$ cat config.mk
export PLATFORM = asap7
export DESIGN_NAME = mem_arbiter_flat
export DESIGN_NICKNAME = d
export VERILOG_FILES = /design/src/rtl/mem_arb_pkg.sv /design/src/rtl/mem_arbiter_if.sv /design/src/rtl/mem_arb_starve_cnt.sv /design/src/rtl/mem_arbiter.sv /design/src/flat_wrapper.sv
export SDC_FILE = /design/constraint.sdc
export NUM_CORES = 1
export LEC_CHECK = 0
export BUFFER_PORTS_ARGS = -buffer_cell BUFx3_ASAP7_75t_R
export CORE_UTILIZATION = 40
export CORNER = WC
export CTS_CLUSTER_SIZE = 12
export DETAILED_ROUTE_END_ITERATION = 7
export PLACE_DENSITY = 0.84
export RECOVER_POWER = 25
export SLEW_MARGIN = 30
export SYNTH_ARGS = -nofsm -noshare
export SYNTH_HDL_FRONTEND = slang
export SYNTH_HIERARCHICAL = 1
export SYNTH_MINIMUM_KEEP_SIZE = 0
export SYNTH_SLANG_ARGS = --single-unit
$ cat constraint.sdc
# times in ps, capacitances in fF
create_clock -name clk -period 1340 [get_ports clk]
set_clock_uncertainty 10 [all_clocks]
set_input_delay 134 -clock clk [delete_from_list [all_inputs] [get_ports clk]]
set_output_delay 134 -clock clk [all_outputs]
set_load 2 [all_outputs]
$ cat src/rtl/mem_arb_pkg.sv
// Shared constants for the two-port data-memory arbiter: read-return FSM
// encoding, port indices, bus widths and the default starvation limit.
package mem_arb_pkg;

    localparam int ADDR_W = 8;
    localparam int DATA_W = 8;

    localparam int MAX_WAIT_DEFAULT = 4;

    localparam int PORT_CPU    = 0;
    localparam int PORT_LOADER = 1;

    localparam logic [1:0] ST_IDLE = 2'd0;
    localparam logic [1:0] ST_RD0  = 2'd1;
    localparam logic [1:0] ST_RD1  = 2'd2;

    typedef struct packed {
        logic              we;
        logic [ADDR_W-1:0] addr;
        logic [DATA_W-1:0] wdata;
    } mem_req_t;

    // Read-return state that belongs to a given port index.
    function automatic logic [1:0] rd_state(input int port);
        return (port == PORT_CPU) ? ST_RD0 : ST_RD1;
    endfunction

endpackage

$ cat src/rtl/mem_arbiter_if.sv
// Bundle of requester-side and memory-controller-side signals of the arbiter.
// slave = arbiter view, master = requesters plus memory controller view.
interface mem_arbiter_if;

    logic       p0_req;
    logic       p0_we;
    logic [7:0] p0_addr;
    logic [7:0] p0_wdata;
    logic       p0_gnt;
    logic       p0_rvalid;
    logic [7:0] p0_rdata;

    logic       p1_req;
    logic       p1_we;
    logic [7:0] p1_addr;
    logic [7:0] p1_wdata;
    logic       p1_gnt;
    logic       p1_rvalid;
    logic [7:0] p1_rdata;

    logic [7:0] m_writeaddr;
    logic [7:0] m_readaddr;
    logic [7:0] m_writedata;
    logic       m_write_en;
    logic [7:0] m_readdata;

    modport slave (
        input  p0_req, p0_we, p0_addr, p0_wdata,
        input  p1_req, p1_we, p1_addr, p1_wdata,
        input  m_readdata,
        output p0_gnt, p0_rvalid, p0_rdata,
        output p1_gnt, p1_rvalid, p1_rdata,
        output m_writeaddr, m_readaddr, m_writedata, m_write_en
    );

    modport master (
        output p0_req, p0_we, p0_addr, p0_wdata,
        output p1_req, p1_we, p1_addr, p1_wdata,
        output m_readdata,
        input  p0_gnt, p0_rvalid, p0_rdata,
        input  p1_gnt, p1_rvalid, p1_rdata,
        input  m_writeaddr, m_readaddr, m_writedata, m_write_en
    );

endinterface

$ cat src/rtl/mem_arb_starve_cnt.sv
// Saturating count of cycles port 1 has been kept waiting; force_p1_o flags
// that the limit is reached and port 1 must win the next contended cycle.
module mem_arb_starve_cnt #(
    parameter int MAX_WAIT = 4
) (
    input  logic clk,
    input  logic reset,
    input  logic p1_req_i,
    input  logic p1_gnt_i,
    output logic force_p1_o
);

    localparam logic [3:0] LIMIT = 4'(MAX_WAIT);

    logic [3:0] wait_cnt_q;
    logic [3:0] wait_cnt_d;

    always_comb begin
        wait_cnt_d = wait_cnt_q;
        if (!p1_req_i || p1_gnt_i) begin
            wait_cnt_d = 4'd0;
        end else if (wait_cnt_q != LIMIT) begin
            wait_cnt_d = wait_cnt_q + 4'd1;
        end
    end

    always_ff @(posedge clk or posedge reset) begin
        if (reset) begin
            wait_cnt_q <= 4'd0;
        end else begin
            wait_cnt_q <= wait_cnt_d;
        end
    end

    // Taken from the register only, so the grant path has no combinational loop.
    assign force_p1_o = (wait_cnt_q == LIMIT);

endmodule

$ cat src/rtl/mem_arbiter.sv
// Two-port data-memory arbiter: p0 (CPU) priority with starvation relief for
// p1, one-cycle read return. Define MEM_ARB_STATS_EN to add conflict_count.
module mem_arbiter
    import mem_arb_pkg::*;
#(
    parameter int MAX_WAIT = MAX_WAIT_DEFAULT
) (
    input  logic           clk,
    input  logic           reset,
    mem_arbiter_if.slave   bus
`ifdef MEM_ARB_STATS_EN
    ,
    output logic [15:0]    conflict_count
`endif
);

    logic [1:0]  req;
    logic [1:0]  gnt;
    logic [1:0]  rvalid;
    logic [7:0]  rdata [2];
    mem_req_t    port_req [2];
    mem_req_t    sel;
    logic        force_p1;
    logic        p1_win;
    logic [1:0]  state_q;
    logic [1:0]  state_d;

    assign req[PORT_CPU]         = bus.p0_req;
    assign req[PORT_LOADER]      = bus.p1_req;
    assign port_req[PORT_CPU]    = {bus.p0_we, bus.p0_addr, bus.p0_wdata};
    assign port_req[PORT_LOADER] = {bus.p1_we, bus.p1_addr, bus.p1_wdata};

    mem_arb_starve_cnt #(
        .MAX_WAIT (MAX_WAIT)
    ) u_starve_cnt (
        .clk        (clk),
        .reset      (reset),
        .p1_req_i   (req[PORT_LOADER]),
        .p1_gnt_i   (gnt[PORT_LOADER]),
        .force_p1_o (force_p1)
    );

    // Grants are masked while reset is held so nothing reaches the controller.
    always_comb begin
        p1_win = req[PORT_LOADER] && (!req[PORT_CPU] || force_p1);
        gnt    = 2'b00;
        if (!reset) begin
            gnt[PORT_LOADER] = p1_win;
            gnt[PORT_CPU]    = req[PORT_CPU] && !p1_win;
        end
    end

    always_comb begin
        sel = '0;
        if (gnt[PORT_CPU]) begin
            sel = port_req[PORT_CPU];
        end else if (gnt[PORT_LOADER]) begin
            sel = port_req[PORT_LOADER];
        end
    end

    assign bus.m_writeaddr = sel.addr;
    assign bus.m_readaddr  = sel.addr;
    assign bus.m_writedata = sel.wdata;
    assign bus.m_write_en  = sel.we;

    always_comb begin
        state_d = ST_IDLE;
        if (gnt[PORT_CPU] && !port_req[PORT_CPU].we) begin
            state_d = ST_RD0;
        end else if (gnt[PORT_LOADER] && !port_req[PORT_LOADER].we) begin
            state_d = ST_RD1;
        end
    end

    always_ff @(posedge clk or posedge reset) begin
        if (reset) begin
            state_q <= ST_IDLE;
        end else begin
            state_q <= state_d;
        end
    end

    for (genvar gi = 0; gi < 2; gi++) begin : g_ret
        assign rvalid[gi] = (state_q == rd_state(gi));
        assign rdata[gi]  = rvalid[gi] ? bus.m_readdata : 8'h00;
    end

    assign bus.p0_gnt    = gnt[PORT_CPU];
    assign bus.p1_gnt    = gnt[PORT_LOADER];
    assign bus.p0_rvalid = rvalid[PORT_CPU];
    assign bus.p1_rvalid = rvalid[PORT_LOADER];
    assign bus.p0_rdata  = rdata[PORT_CPU];
    assign bus.p1_rdata  = rdata[PORT_LOADER];

`ifdef MEM_ARB_STATS_EN
    logic [15:0] conflict_q;
    logic [15:0] conflict_d;

    always_comb begin
        conflict_d = conflict_q;
        if ((&req) && (conflict_q != 16'hFFFF)) begin
            conflict_d = conflict_q + 16'd1;
        end
    end

    always_ff @(posedge clk or posedge reset) begin
        if (reset) begin
            conflict_q <= 16'd0;
        end else begin
            conflict_q <= conflict_d;
        end
    end

    assign conflict_count = conflict_q;
`endif

endmodule

$ cat src/flat_wrapper.sv
// flat-port wrapper written by rule: the top's interface ports become plain ports
module mem_arbiter_flat import mem_arb_pkg::*;
#(
    parameter int MAX_WAIT = MAX_WAIT_DEFAULT
)
  (clk, reset, bus_p0_req, bus_p0_we, bus_p0_addr, bus_p0_wdata, bus_p1_req, bus_p1_we, bus_p1_addr, bus_p1_wdata, bus_m_readdata, bus_p0_gnt, bus_p0_rvalid, bus_p0_rdata, bus_p1_gnt, bus_p1_rvalid, bus_p1_rdata, bus_m_writeaddr, bus_m_readaddr, bus_m_writedata, bus_m_write_en);
  mem_arbiter_if bus_i ();
  input  logic clk;
  input  logic reset;
  input wire logic [$bits(bus_i.p0_req)-1:0] bus_p0_req;
  input wire logic [$bits(bus_i.p0_we)-1:0] bus_p0_we;
  input wire logic [$bits(bus_i.p0_addr)-1:0] bus_p0_addr;
  input wire logic [$bits(bus_i.p0_wdata)-1:0] bus_p0_wdata;
  input wire logic [$bits(bus_i.p1_req)-1:0] bus_p1_req;
  input wire logic [$bits(bus_i.p1_we)-1:0] bus_p1_we;
  input wire logic [$bits(bus_i.p1_addr)-1:0] bus_p1_addr;
  input wire logic [$bits(bus_i.p1_wdata)-1:0] bus_p1_wdata;
  input wire logic [$bits(bus_i.m_readdata)-1:0] bus_m_readdata;
  output wire logic [$bits(bus_i.p0_gnt)-1:0] bus_p0_gnt;
  output wire logic [$bits(bus_i.p0_rvalid)-1:0] bus_p0_rvalid;
  output wire logic [$bits(bus_i.p0_rdata)-1:0] bus_p0_rdata;
  output wire logic [$bits(bus_i.p1_gnt)-1:0] bus_p1_gnt;
  output wire logic [$bits(bus_i.p1_rvalid)-1:0] bus_p1_rvalid;
  output wire logic [$bits(bus_i.p1_rdata)-1:0] bus_p1_rdata;
  output wire logic [$bits(bus_i.m_writeaddr)-1:0] bus_m_writeaddr;
  output wire logic [$bits(bus_i.m_readaddr)-1:0] bus_m_readaddr;
  output wire logic [$bits(bus_i.m_writedata)-1:0] bus_m_writedata;
  output wire logic [$bits(bus_i.m_write_en)-1:0] bus_m_write_en;
  assign bus_i.p0_req = bus_p0_req;
  assign bus_i.p0_we = bus_p0_we;
  assign bus_i.p0_addr = bus_p0_addr;
  assign bus_i.p0_wdata = bus_p0_wdata;
  assign bus_i.p1_req = bus_p1_req;
  assign bus_i.p1_we = bus_p1_we;
  assign bus_i.p1_addr = bus_p1_addr;
  assign bus_i.p1_wdata = bus_p1_wdata;
  assign bus_i.m_readdata = bus_m_readdata;
  assign bus_p0_gnt = bus_i.p0_gnt;
  assign bus_p0_rvalid = bus_i.p0_rvalid;
  assign bus_p0_rdata = bus_i.p0_rdata;
  assign bus_p1_gnt = bus_i.p1_gnt;
  assign bus_p1_rvalid = bus_i.p1_rvalid;
  assign bus_p1_rdata = bus_i.p1_rdata;
  assign bus_m_writeaddr = bus_i.m_writeaddr;
  assign bus_m_readaddr = bus_i.m_readaddr;
  assign bus_m_writedata = bus_i.m_writedata;
  assign bus_m_write_en = bus_i.m_write_en;
  mem_arbiter #(.MAX_WAIT(MAX_WAIT)) u_core (.clk(clk), .reset(reset), .bus(bus_i));
endmodule
==> results of run 1 <==
## metrics by stage
step	setup WS (ps)	instance area, sq um
2_1_floorplan	818.2	12.61
3_3_place_gp	807.4	18.97
3_5_place_dp	804.9	18.97
4_1_cts	778.8	19.19
5_1_grt	760.0	19.14
6_report	774.9	19.14
## layer usage
layer | track usage | vias to the layer above | wire (um)
M7 | 0 | - | 0
M6 | 0 | 0 | 0
M5 | 0.04367 | 0 | 38
M4 | 0.04775 | 40 | 56
M3 | 0.1515 | 126 | 156
M2 | 0.1441 | 646 | 116
M1 | - | 518 | -
## power groups by stage
stage          sequential, W  combinational (W)    clock, W
2_1_floorplan     0.00000324         0.00000608           0
6_report          0.00000336         0.00000932  0.00000310
3_5_place_dp      0.00000340         0.00000937           0
5_1_grt           0.00000338         0.00000973  0.00000328
3_3_place_gp      0.00000338         0.00000925           0
4_1_cts           0.00000335         0.00000938  0.00000313
## worst paths after layout
check / start / slack (ps) / cells past startpoint / to
setup / recovery: u_core/u_starve_cnt/wait_cnt_q[2] / 775 / 6 / bus_m_writeaddr[2]
hold / removal: reset / 84 / 2 / u_core/u_starve_cnt/wait_cnt_q[1]
setup reg to reg: u_core/u_starve_cnt/wait_cnt_q[2] / 901 / 7 / u_core/u_starve_cnt/wait_cnt_q[0]
hold reg to reg: u_core/u_starve_cnt/wait_cnt_q[2] / 114 / 2 / u_core/u_starve_cnt/wait_cnt_q[2]
max in group asynchronous: reset / 1144 / 3 / u_core/state_q[0]
min in group clk: bus_p1_req / 98 / 2 / u_core/u_starve_cnt/wait_cnt_q[1]
## registers in the layout (all words and copies together) (netlist names)
| register | count |
|---|---|
| u_core/state_q | 2 |
| u_core/u_starve_cnt/wait_cnt_q | 4 |
## cell families (layout without fill, tap and decap cells)
| group | Yosys count | after routing | share of synthesized area |
|---|---|---|---|
| AOI/OAI and AO/OA | 20 | 20 | 0.1864 |
| xor gates and xnor gates | 2 | 2 | 0.02579 |
| buffers and inverters | 43 | 103 | 0.2532 |
| DFF | 6 | 6 | 0.1829 |
| other | 2 | 6 | 0.007034 |
| and+or+nand+nor | 48 | 48 | 0.3447 |
## placed cells by master (no fill, tap or decap)
master / synthesis / routed
NAND2x1: 2 / 2
AO32x1: 17 / 17
OAI21x1: 1 / 1
AND4x2: 1 / 1
INVx1: 9 / 9
DFFASRHQNx1: 6 / 6
OR3x1: 1 / 1
AND2x4: 1 / 1
OA211x2: 1 / 1
AND3x1: 20 / 20
BUFx3: 11 / 87
AND2x2: 23 / 23
XOR2x2: 2 / 2
OA21x2: 1 / 1
BUFx2: 21 / 7
TIEHIx1: 2 / 6
## final cells by class
class,count,area share
Timing Repair Buffer,91,0.4128
Tie cell,6,0.01371
Tap cell,40,0.06093
Clock buffer,3,0.01142
Multi-Input combinational cell,70,0.3618
Sequential cell,6,0.1188
Inverter,9,0.02056
==> metrics.md, run 1 <==
| Metric | Value |
|---|---|
| Final hold viol count | `0` |
| CP endpoint kind | `primary output` |
| CTS tree | `done` |
| Synth top area share | `0.1829` |
| Crit path buf inv count | `2` |
| Io pins | `91` |
| Largest net degree at the start of global routing | `40` |
| Synth warn | `34` |
| Post_cts resized | `0` |
| Register area | `2.274 sq um` |
| RSZ-0062 raised after global routing | `no` |
| First-pass GRT wire length | `587 um` |
| Syn Std Cell Area | `12.44 sq um` |
| Reg power frac | `0.213` |
| Seq/Total Area, Yosys | `0.1829` |
| Largest cells by area after synthesis | `DFFASRHQNx1 18%, AND2x2 16%, AO32x1 16%` |
| Sinks on Clock Net | `6` |
| Placed Cells | `222` |
| Fmax | `1770 MHz` |
| Setup-failing EPs final | `0` |
| WHS | `84.44 ps` |
| Final Non-Filler Cells | `225` |
| Min-delay worst type | `in -> async` |
| Post-route ant nets | `0` |
| Combinational share of power | `0.591` |
| DRC Markers | `0` |
| Clock power share | `0.196` |
| Library cells used by synthesis | `18` |
| Total setup buffers inserted after CTS | `0` |
| Final nets | `233` |
| Die Y | `7.576 um` |
| Area growth syn-to-layout | `53.92%` |
| Period utilization | `0.4217` |
| Sw frac | `0.3384` |
| Critical Path Max Stage Delay | `114 ps` |
| Pwr Total | `0.00001578 W` |
| Slew Limit Fails | `0` |
| Cells after Synth | `121` |
| Outcome | `finished clean` |
| Die ar. | `57.40 sq um` |
| Crit path launch type | `flop` |
| Core area | `29.74 sq um` |
| Peak supply drop | `352.9 uV` |
| Top_reg_cell synth | `DFFASRHQNx1` |
| Sw power | `0.000005340 W` |
| Post-synth top cells | `23 x AND2x2, 21 x BUFx2, 20 x AND3x1` |
| DR iter-0 viols | `25` |
| Wirelength, routed | `368 um` |
| DIE WIDTH | `7.576 um` |
| Leading area contributor after synthesis | `DFFASRHQNx1` |
| Vias | `1,330` |
| Period minus WS final | `565.1 ps` |
| Crit path max fanout | `17` |
| Post-CTS Hold Buffers | `0` |
| Area of the multi-input gates | `6.926 sq um` |
| Avg Inst Size Synth | `0.1028 sq um` |
| Fillers | `183` |
| Post-synth ARST share | `1.000` |
| Number of buffers created by CTS | `3` |
| Cell internal pwr | `0.00001015 W` |
| H-tree levels | `1` |
| Vias/cell | `5.911` |
| N_diodes | `0` |
| Max-cap viol count | `0` |
| Leakage Power | `293.1 nW` |
| Crit path max-delay family | `simple AND/OR/NAND/NOR gates` |
| DR pass1 iterations | `2` |
| Drt wl/cell | `1.636 um` |
| Tot GR Track Use | `0.07843` |
| Initial core utilization | `0.4181` |
| Pwr dens | `824.3 mW/mm^2` |
| Skew-Pair Late Insertion Delay | `52 ps` |
| Row count | `20` |
| CTS root buf | `BUFx2` |
| Fin util | `0.6436` |
| GP Congestion | `0.5715` |
| Critical path required time | `1196 ps` |
| CP cell instances | `INVx1 > AND4x2 > NAND2x1 > AND2x2 > AO32x1 > BUFx3` |
| Number of global-route vias before repair | `1,363` |
| Fin Setup TNS | `0 ps` |
| Relative slew slack | `0.4704` |
| Layout cell share with drive strength beyond 1 | `0.6649` |
| Buffers on Ports | `90` |
| DPL Wire Length | `325.1 um` |
| Crit path kind | `reg -> out` |
| CP Data Arrival Time | `421 ps` |
| Slowest CP cell | `DFFASRHQNx1` |
| Worst slew pin tran | `169.5 ps` |
| Clk slew on worst S/H paths | `18 ps` |
| Total grt overflow | `0` |
| #FFs+latches synth | `6` |
| Clock tree buffer depth | `2` |
| Count leader, synth | `AND2x2` |
No activity file was read; power rests on OpenSTA's default activity.
==> run 2, diff against run 1 <==
--- a/config.mk
+++ b/config.mk
@@ -6,11 +6,11 @@
 export NUM_CORES = 1
 export LEC_CHECK = 0
 export BUFFER_PORTS_ARGS = -buffer_cell BUFx3_ASAP7_75t_R
-export CORE_UTILIZATION = 40
+export CORE_UTILIZATION = 35
 export CORNER = WC
 export CTS_CLUSTER_SIZE = 12
 export DETAILED_ROUTE_END_ITERATION = 7
-export PLACE_DENSITY = 0.84
+export PLACE_DENSITY = 0.79
 export RECOVER_POWER = 25
 export SLEW_MARGIN = 30
 export SYNTH_ARGS = -nofsm -noshare
==> constraint.sdc (replaced) <==
# times in ps, capacitances in fF
create_clock -name clk -period 490 [get_ports clk]
set_clock_uncertainty 10 [all_clocks]
set_input_delay 49 -clock clk [delete_from_list [all_inputs] [get_ports clk]]
set_output_delay 49 -clock clk [all_outputs]
set_load 2 [all_outputs]
==> metrics.md, run 2 (synthesis gave the netlist of run 1 again) <==
| Metric | Value |
|---|---|
| Worst r2r src | `u_core/u_starve_cnt/wait_cnt_q[2]` |
| Fin Setup TNS | `0 ps (unchanged)` |
| Commonest cells after routing, fill and taps aside | `88 x BUFx3, 23 x AND2x2, 20 x AND3x1` |
| Largest net degree at the start of global routing | `40 (unchanged)` |
| Initial core utilization | `0.3727 (-0.04549)` |
| Fmax | `2117 MHz` |
| Wire length on M3 | `143 um (-8.3%)` |
| Fin util | `0.5780 (-0.06564)` |
| Layout cell share with drive strength beyond 1 | `0.6667 (+0.001802)` |
| Die Y | `7.961 um (+5.1%)` |
| Reg with most FFs | `u_core/u_starve_cnt/wait_cnt_q` |
| DRC Markers | `0 (unchanged)` |
| Dpl cell area | `19.04 sq um (+0.38%)` |
| Final hold viol count | `0 (unchanged)` |
| Hold Startpoint | `bus_p1_req` |
| Vias | `1,283 (-3.5%)` |
| DPL Wire Length | `329.3 um (+1.3%)` |
| Area of the multi-input gates | `6.926 sq um (unchanged)` |
| Register area | `2.274 sq um (unchanged)` |
| Number of global-route vias before repair | `1,284 (-5.8%)` |
| CP Data Arrival Time | `413 ps (-8 ps)` |
| N_diodes | `0 (unchanged)` |
| Leakage Power | `295.5 nW (+0.79%)` |
| Wirelength, routed | `373 um (+1.4%)` |
| Sinks on Clock Net | `6 (unchanged)` |
| CP endpoint kind | `primary output` |
| Die ar. | `63.38 sq um (+10%)` |
| CP cell instances | `INVx1 > AND4x2 > NAND2x1 > AND2x2 > AO32x1 > BUFx3` |
| Fillers | `193 (+5.5%)` |
| Peak supply drop | `967.6 uV (+170%)` |
| First-pass GRT wire length | `573 um (-2.4%)` |
| DIE WIDTH | `7.961 um (+5.1%)` |
| Pwr dens | `2223 mW/mm^2 (+170%)` |
| Drt wl/cell | `1.636 um (about the same)` |
| Design area | `19.29 sq um (+0.76%)` |
| Min-delay worst type | `in -> reg` |
| Crit path max-delay family | `simple AND/OR/NAND/NOR gates` |
| Critical path required time | `431 ps (-765 ps)` |
| Pwr Total | `0.00004288 W (+170%)` |
| Vias/cell | `5.627 (-4.8%)` |
| WHS | `12.23 ps (-72.21 ps)` |
| CP Launch Point | `u_core/u_starve_cnt/wait_cnt_q[2]` |
| Clk slew on worst S/H paths | `20 ps (+2 ps)` |
| Tot GR Track Use | `0.07169 (-0.006741)` |
| Slew Limit Fails | `0 (unchanged)` |
| Relative slew slack | `0.4703 (about the same)` |
| Regs by FF count | `u_core/u_starve_cnt/wait_cnt_q x4, u_core/state_q x2` |
| H-tree levels | `1 (unchanged)` |
| Final nets | `234 (+0.43%)` |
| DR pass1 iterations | `2 (unchanged)` |
| Period utilization | `0.9640` |
| Setup-failing EPs final | `0 (unchanged)` |
| Crit path launch type | `flop` |
| Number of buffers created by CTS | `3 (unchanged)` |
| Row count | `21 (+5.0%)` |
| Total grt overflow | `0 (unchanged)` |
| Crit path kind | `reg -> out` |
| Routed length on M2 | `118 um (+1.7%)` |
| Max-cap viol count | `0 (unchanged)` |
| Crit path max fanout | `17 (unchanged)` |
| Max reg flops | `4 (unchanged)` |
| Io pins | `91 (unchanged)` |
| GP Congestion | `0.5471 (-4.3%)` |
| CTS tree | `done` |
| Crit path buf inv count | `2 (unchanged)` |
| Critical Path Max Stage Delay | `111 ps (-3 ps)` |
| RSZ-0062 raised after global routing | `no` |
| Area growth syn-to-layout | `55.10%` |
| Post-route ant nets | `0 (unchanged)` |
| DR iter-0 viols | `26 (+4.0%)` |
| Clock tree buffer depth | `2 (unchanged)` |
| Core area | `33.37 sq um (+12%)` |
| Commonest non-fill, non-tap cell in the layout | `BUFx3` |
| Slowest CP cell | `DFFASRHQNx1` |
| Skew-Pair Late Insertion Delay | `53 ps (about the same)` |
| CTS root buf | `BUFx2` |
| Worst slew pin tran | `169.5 ps (+0.02971 ps)` |
| Total setup buffers inserted after CTS | `0 (unchanged)` |
| M4 wire len | `66 um (+18%)` |
| Buffers on Ports | `90 (unchanged)` |
| Period minus WS final | `472.3 ps` |
| Outcome | `finished clean` |
-- run 2: changes by cell type in the layout (fill, tap and decap cells not counted), sizes merged --
cell and delta:
BUF +1
-- run 2: path summary, 6_finish.rpt --
path                                                     end  slack, ps  depth (start not counted)
hold reg to reg            u_core/u_starve_cnt/wait_cnt_q[2]        109                          2
max in group asynchronous                  u_core/state_q[1]        350                          4
hold / removal             u_core/u_starve_cnt/wait_cnt_q[1]         12                          2
min in group asynchronous  u_core/u_starve_cnt/wait_cnt_q[0]         24                          3
setup reg to reg           u_core/u_starve_cnt/wait_cnt_q[0]         61                          7
setup / recovery                          bus_m_writeaddr[1]         18                          6
-- run 2: repair_timing --
item	4_1_cts	5_1_grt
endpoints found under the hold margin	4	0
resized for setup	0	0
hold buffers	1	0
-- run 2: where the power goes --
part / internal, W / switching, W / total [W]
Clock: 0.00000482 / 0.00000386 / 0.00000868
Combinational: 0.0000150 / 0.00000976 / 0.0000251
Sequential: 0.00000799 / 0.00000115 / 0.00000915
Total: 0.0000278 / 0.0000148 / 0.0000429
-- run 2: through the flow --
stage | instances | setup slack, ps
2_1_floorplan | 125 | 37.69
3_3_place_gp | 224 | 68.83
3_5_place_dp | 224 | 63.02
4_1_cts | 228 | 18.10
5_1_grt | 228 | 1.569
6_report | 228 | 17.66
-- run 2: layout make-up --
cell class,instances,share of cell area
Tie cell,6,0.01361
Sequential cell,6,0.1179
Inverter,9,0.02041
Clock buffer,3,0.01134
Multi-Input combinational cell,70,0.3590
Timing Repair Buffer,92,0.4142
Tap cell,42,0.06349
-- run 2: metal layers --
metal | share of wire | GRT usage | vias up
M1 | - | - | 520
M2 | 0.32 | 0.1273 | 606
M3 | 0.38 | 0.1297 | 122
M4 | 0.18 | 0.05943 | 35
M5 | 0.12 | 0.04108 | 0
M6 | 0 | 0 | 0
M7 | 0 | 0 | -
==> run 3, diff against run 2 <==
--- a/config.mk
+++ b/config.mk
@@ -10,7 +10,7 @@
 export CORNER = WC
 export CTS_CLUSTER_SIZE = 12
 export DETAILED_ROUTE_END_ITERATION = 7
-export PLACE_DENSITY = 0.79
+export PLACE_DENSITY_LB_ADDON = 0.25
 export RECOVER_POWER = 25
 export SLEW_MARGIN = 30
 export SYNTH_ARGS = -nofsm -noshare
==> metrics.md, run 3 (synthesis gave the netlist of run 1 again) <==
| Metric | Value |
|---|---|
| Largest net degree at the start of global routing | `28 (-30%)` |
| Stages on the worst setup path | `6 (unchanged)` |
| CTS tree | `done` |
| R2r worst-path depth | `7 (unchanged)` |
| Layout cell share with drive strength beyond 1 | `0.6667 (unchanged)` |
| CTS root buf | `BUFx2` |
| Pwr Total | `0.00004244 W (-1.0%)` |
| Slew Limit Fails | `0 (unchanged)` |
| Reg with most FFs | `u_core/u_starve_cnt/wait_cnt_q` |
| RSZ-0062 raised after global routing | `no` |
| Leakage Power | `295.5 nW (unchanged)` |
| Die Y | `7.961 um (unchanged)` |
| N_diodes | `0 (unchanged)` |
| Total grt overflow | `0 (unchanged)` |
| Area growth syn-to-layout | `55.10% (unchanged)` |
| Sinks on Clock Net | `6 (unchanged)` |
| Routed length on M2 | `111 um (-5.9%)` |
| Tot GR Track Use | `0.06701 (-0.004675)` |
| M4 wire len | `66 um (unchanged)` |
| Period minus WS final | `469.0 ps (-3.296 ps)` |
| Number of global-route vias before repair | `1,274 (-0.78%)` |
| Relative slew slack | `0.6338 (+0.1635)` |
| Fin Setup TNS | `0 ps (unchanged)` |
| Peak supply drop | `1244 uV (+29%)` |
| Post-route ant nets | `0 (unchanged)` |
| Clock tree buffer depth | `2 (unchanged)` |
| DRC Markers | `0 (unchanged)` |
| DR pass1 iterations | `2 (unchanged)` |
| DR iter-0 viols | `16 (-38%)` |
| Clk slew on worst S/H paths | `17 ps (-2 ps)` |
| Outcome | `finished clean` |
| Register area | `2.274 sq um (unchanged)` |
| Final nets | `234 (unchanged)` |
| Commonest non-fill, non-tap cell in the layout | `BUFx3` |
| Worst slew pin tran | `117.2 ps (-52.31 ps)` |
| Crit path launch type | `flop` |
| Crit path kind | `reg -> out` |
| CP Data Arrival Time | `410 ps (-3 ps)` |
| Final hold viol count | `0 (unchanged)` |
| Setup-failing EPs final | `0 (unchanged)` |
| Slowest CP cell | `DFFASRHQNx1` |
| Critical path required time | `431 ps (about the same)` |
| Wirelength, routed | `354 um (-5.1%)` |
| Fillers | `208 (+7.8%)` |
| Initial core utilization | `0.3727 (unchanged)` |
| Core area | `33.37 sq um (unchanged)` |
| Skew-Pair Late Insertion Delay | `51 ps (-2 ps)` |
| Vias/cell | `5.680 (+0.94%)` |
| Vias | `1,295 (+0.94%)` |
| Hold path depth | `2 (unchanged)` |
| CP endpoint kind | `primary output` |
| Crit path max-delay family | `simple AND/OR/NAND/NOR gates` |
| Pre-CTS setup slack | `62.90 ps (-0.1109 ps)` |
| Commonest cells after routing, fill and taps aside | `88 x BUFx3, 23 x AND2x2, 20 x AND3x1` |
| Crit path max fanout | `17 (unchanged)` |
| Max-cap viol count | `0 (unchanged)` |
| Regs by FF count | `u_core/u_starve_cnt/wait_cnt_q x4, u_core/state_q x2` |
| Crit path buf inv count | `2 (unchanged)` |
| Die ar. | `63.38 sq um (unchanged)` |
| Max reg flops | `4 (unchanged)` |
| DPL Wire Length | `315.1 um (-4.3%)` |
| Drt wl/cell | `1.553 um (-5.1%)` |
| DIE WIDTH | `7.961 um (unchanged)` |
| Fmax | `2132 MHz (+0.70%)` |
| GP Congestion | `0.5470 (about the same)` |
| Final WS setup | `20.96 ps (+3.296 ps)` |
| Area of the multi-input gates | `6.926 sq um (unchanged)` |
| CP cell instances | `INVx1 > AND4x2 > NAND2x1 > AND2x2 > AO32x1 > BUFx3` |
| Row count | `21 (unchanged)` |
| Wire length on M3 | `130 um (-9.1%)` |
| Critical Path Max Stage Delay | `111 ps (about the same)` |
| Fin util | `0.5780 (unchanged)` |
| Io pins | `91 (unchanged)` |
| Highest routed layer | `M5` |
| Number of buffers created by CTS | `3 (unchanged)` |
| Pwr dens | `2200 mW/mm^2 (-1.0%)` |
| Min-delay worst type | `in -> reg` |
| Buffers on Ports | `90 (unchanged)` |
| First-pass GRT wire length | `538 um (-6.1%)` |
| Period utilization | `0.9572 (-0.006727)` |
| H-tree levels | `1 (unchanged)` |
run 3: layer usage:
metal / up-vias / global-route usage
M6: 0 / 0
M2: 624 / 0.1149
M1: 520 / -
M7: - / 0
M3: 110 / 0.1187
M4: 41 / 0.06148
M5: 0 / 0.04037
run 3: final timing paths:
path                                                    from  slack, ps                           endpoint
max                        u_core/u_starve_cnt/wait_cnt_q[2]         21                 bus_m_writeaddr[6]
min                                               bus_p1_req         15  u_core/u_starve_cnt/wait_cnt_q[1]
max reg2reg                u_core/u_starve_cnt/wait_cnt_q[2]         59  u_core/u_starve_cnt/wait_cnt_q[0]
min reg2reg                u_core/u_starve_cnt/wait_cnt_q[2]        109  u_core/u_starve_cnt/wait_cnt_q[2]
max in group asynchronous                              reset        400                  u_core/state_q[1]
min in group asynchronous                              reset         26  u_core/u_starve_cnt/wait_cnt_q[0]
run 3: metrics by stage:
| stage | cells | area [sq um] | hold WS (ps) |
|---|---|---|---|
| floorplan | 125 | 12.61 | 23.59 |
| global placement | 224 | 19.04 | 51.97 |
| detailed placement | 224 | 19.04 | 52.87 |
| CTS | 228 | 19.33 | 13.89 |
| global route | 228 | 19.29 | 12.55 |
| finish | 228 | 19.29 | 14.72 |
run 3: cell type report:
class / count / area share
Inverter: 9 / 0.02041
Multi-Input combinational cell: 70 / 0.3590
Timing Repair Buffer: 92 / 0.4142
Tie cell: 6 / 0.01361
Sequential cell: 6 / 0.1179
Tap cell: 42 / 0.06349
Clock buffer: 3 / 0.01134
run 3: timing repair:
item,in CTS,in global routing
hold buffers,1,0
resized for setup,0,0
endpoints found under the setup margin,0,0
setup buffers,0,0
endpoints found under the hold margin,4,0
run 3: report_power, final:
part	switching (W)	leakage (nW)	internal, W
Sequential	0.00000110	11.7	0.00000799
Clock	0.00000357	2.83	0.00000481
Combinational	0.00000968	281	0.0000150
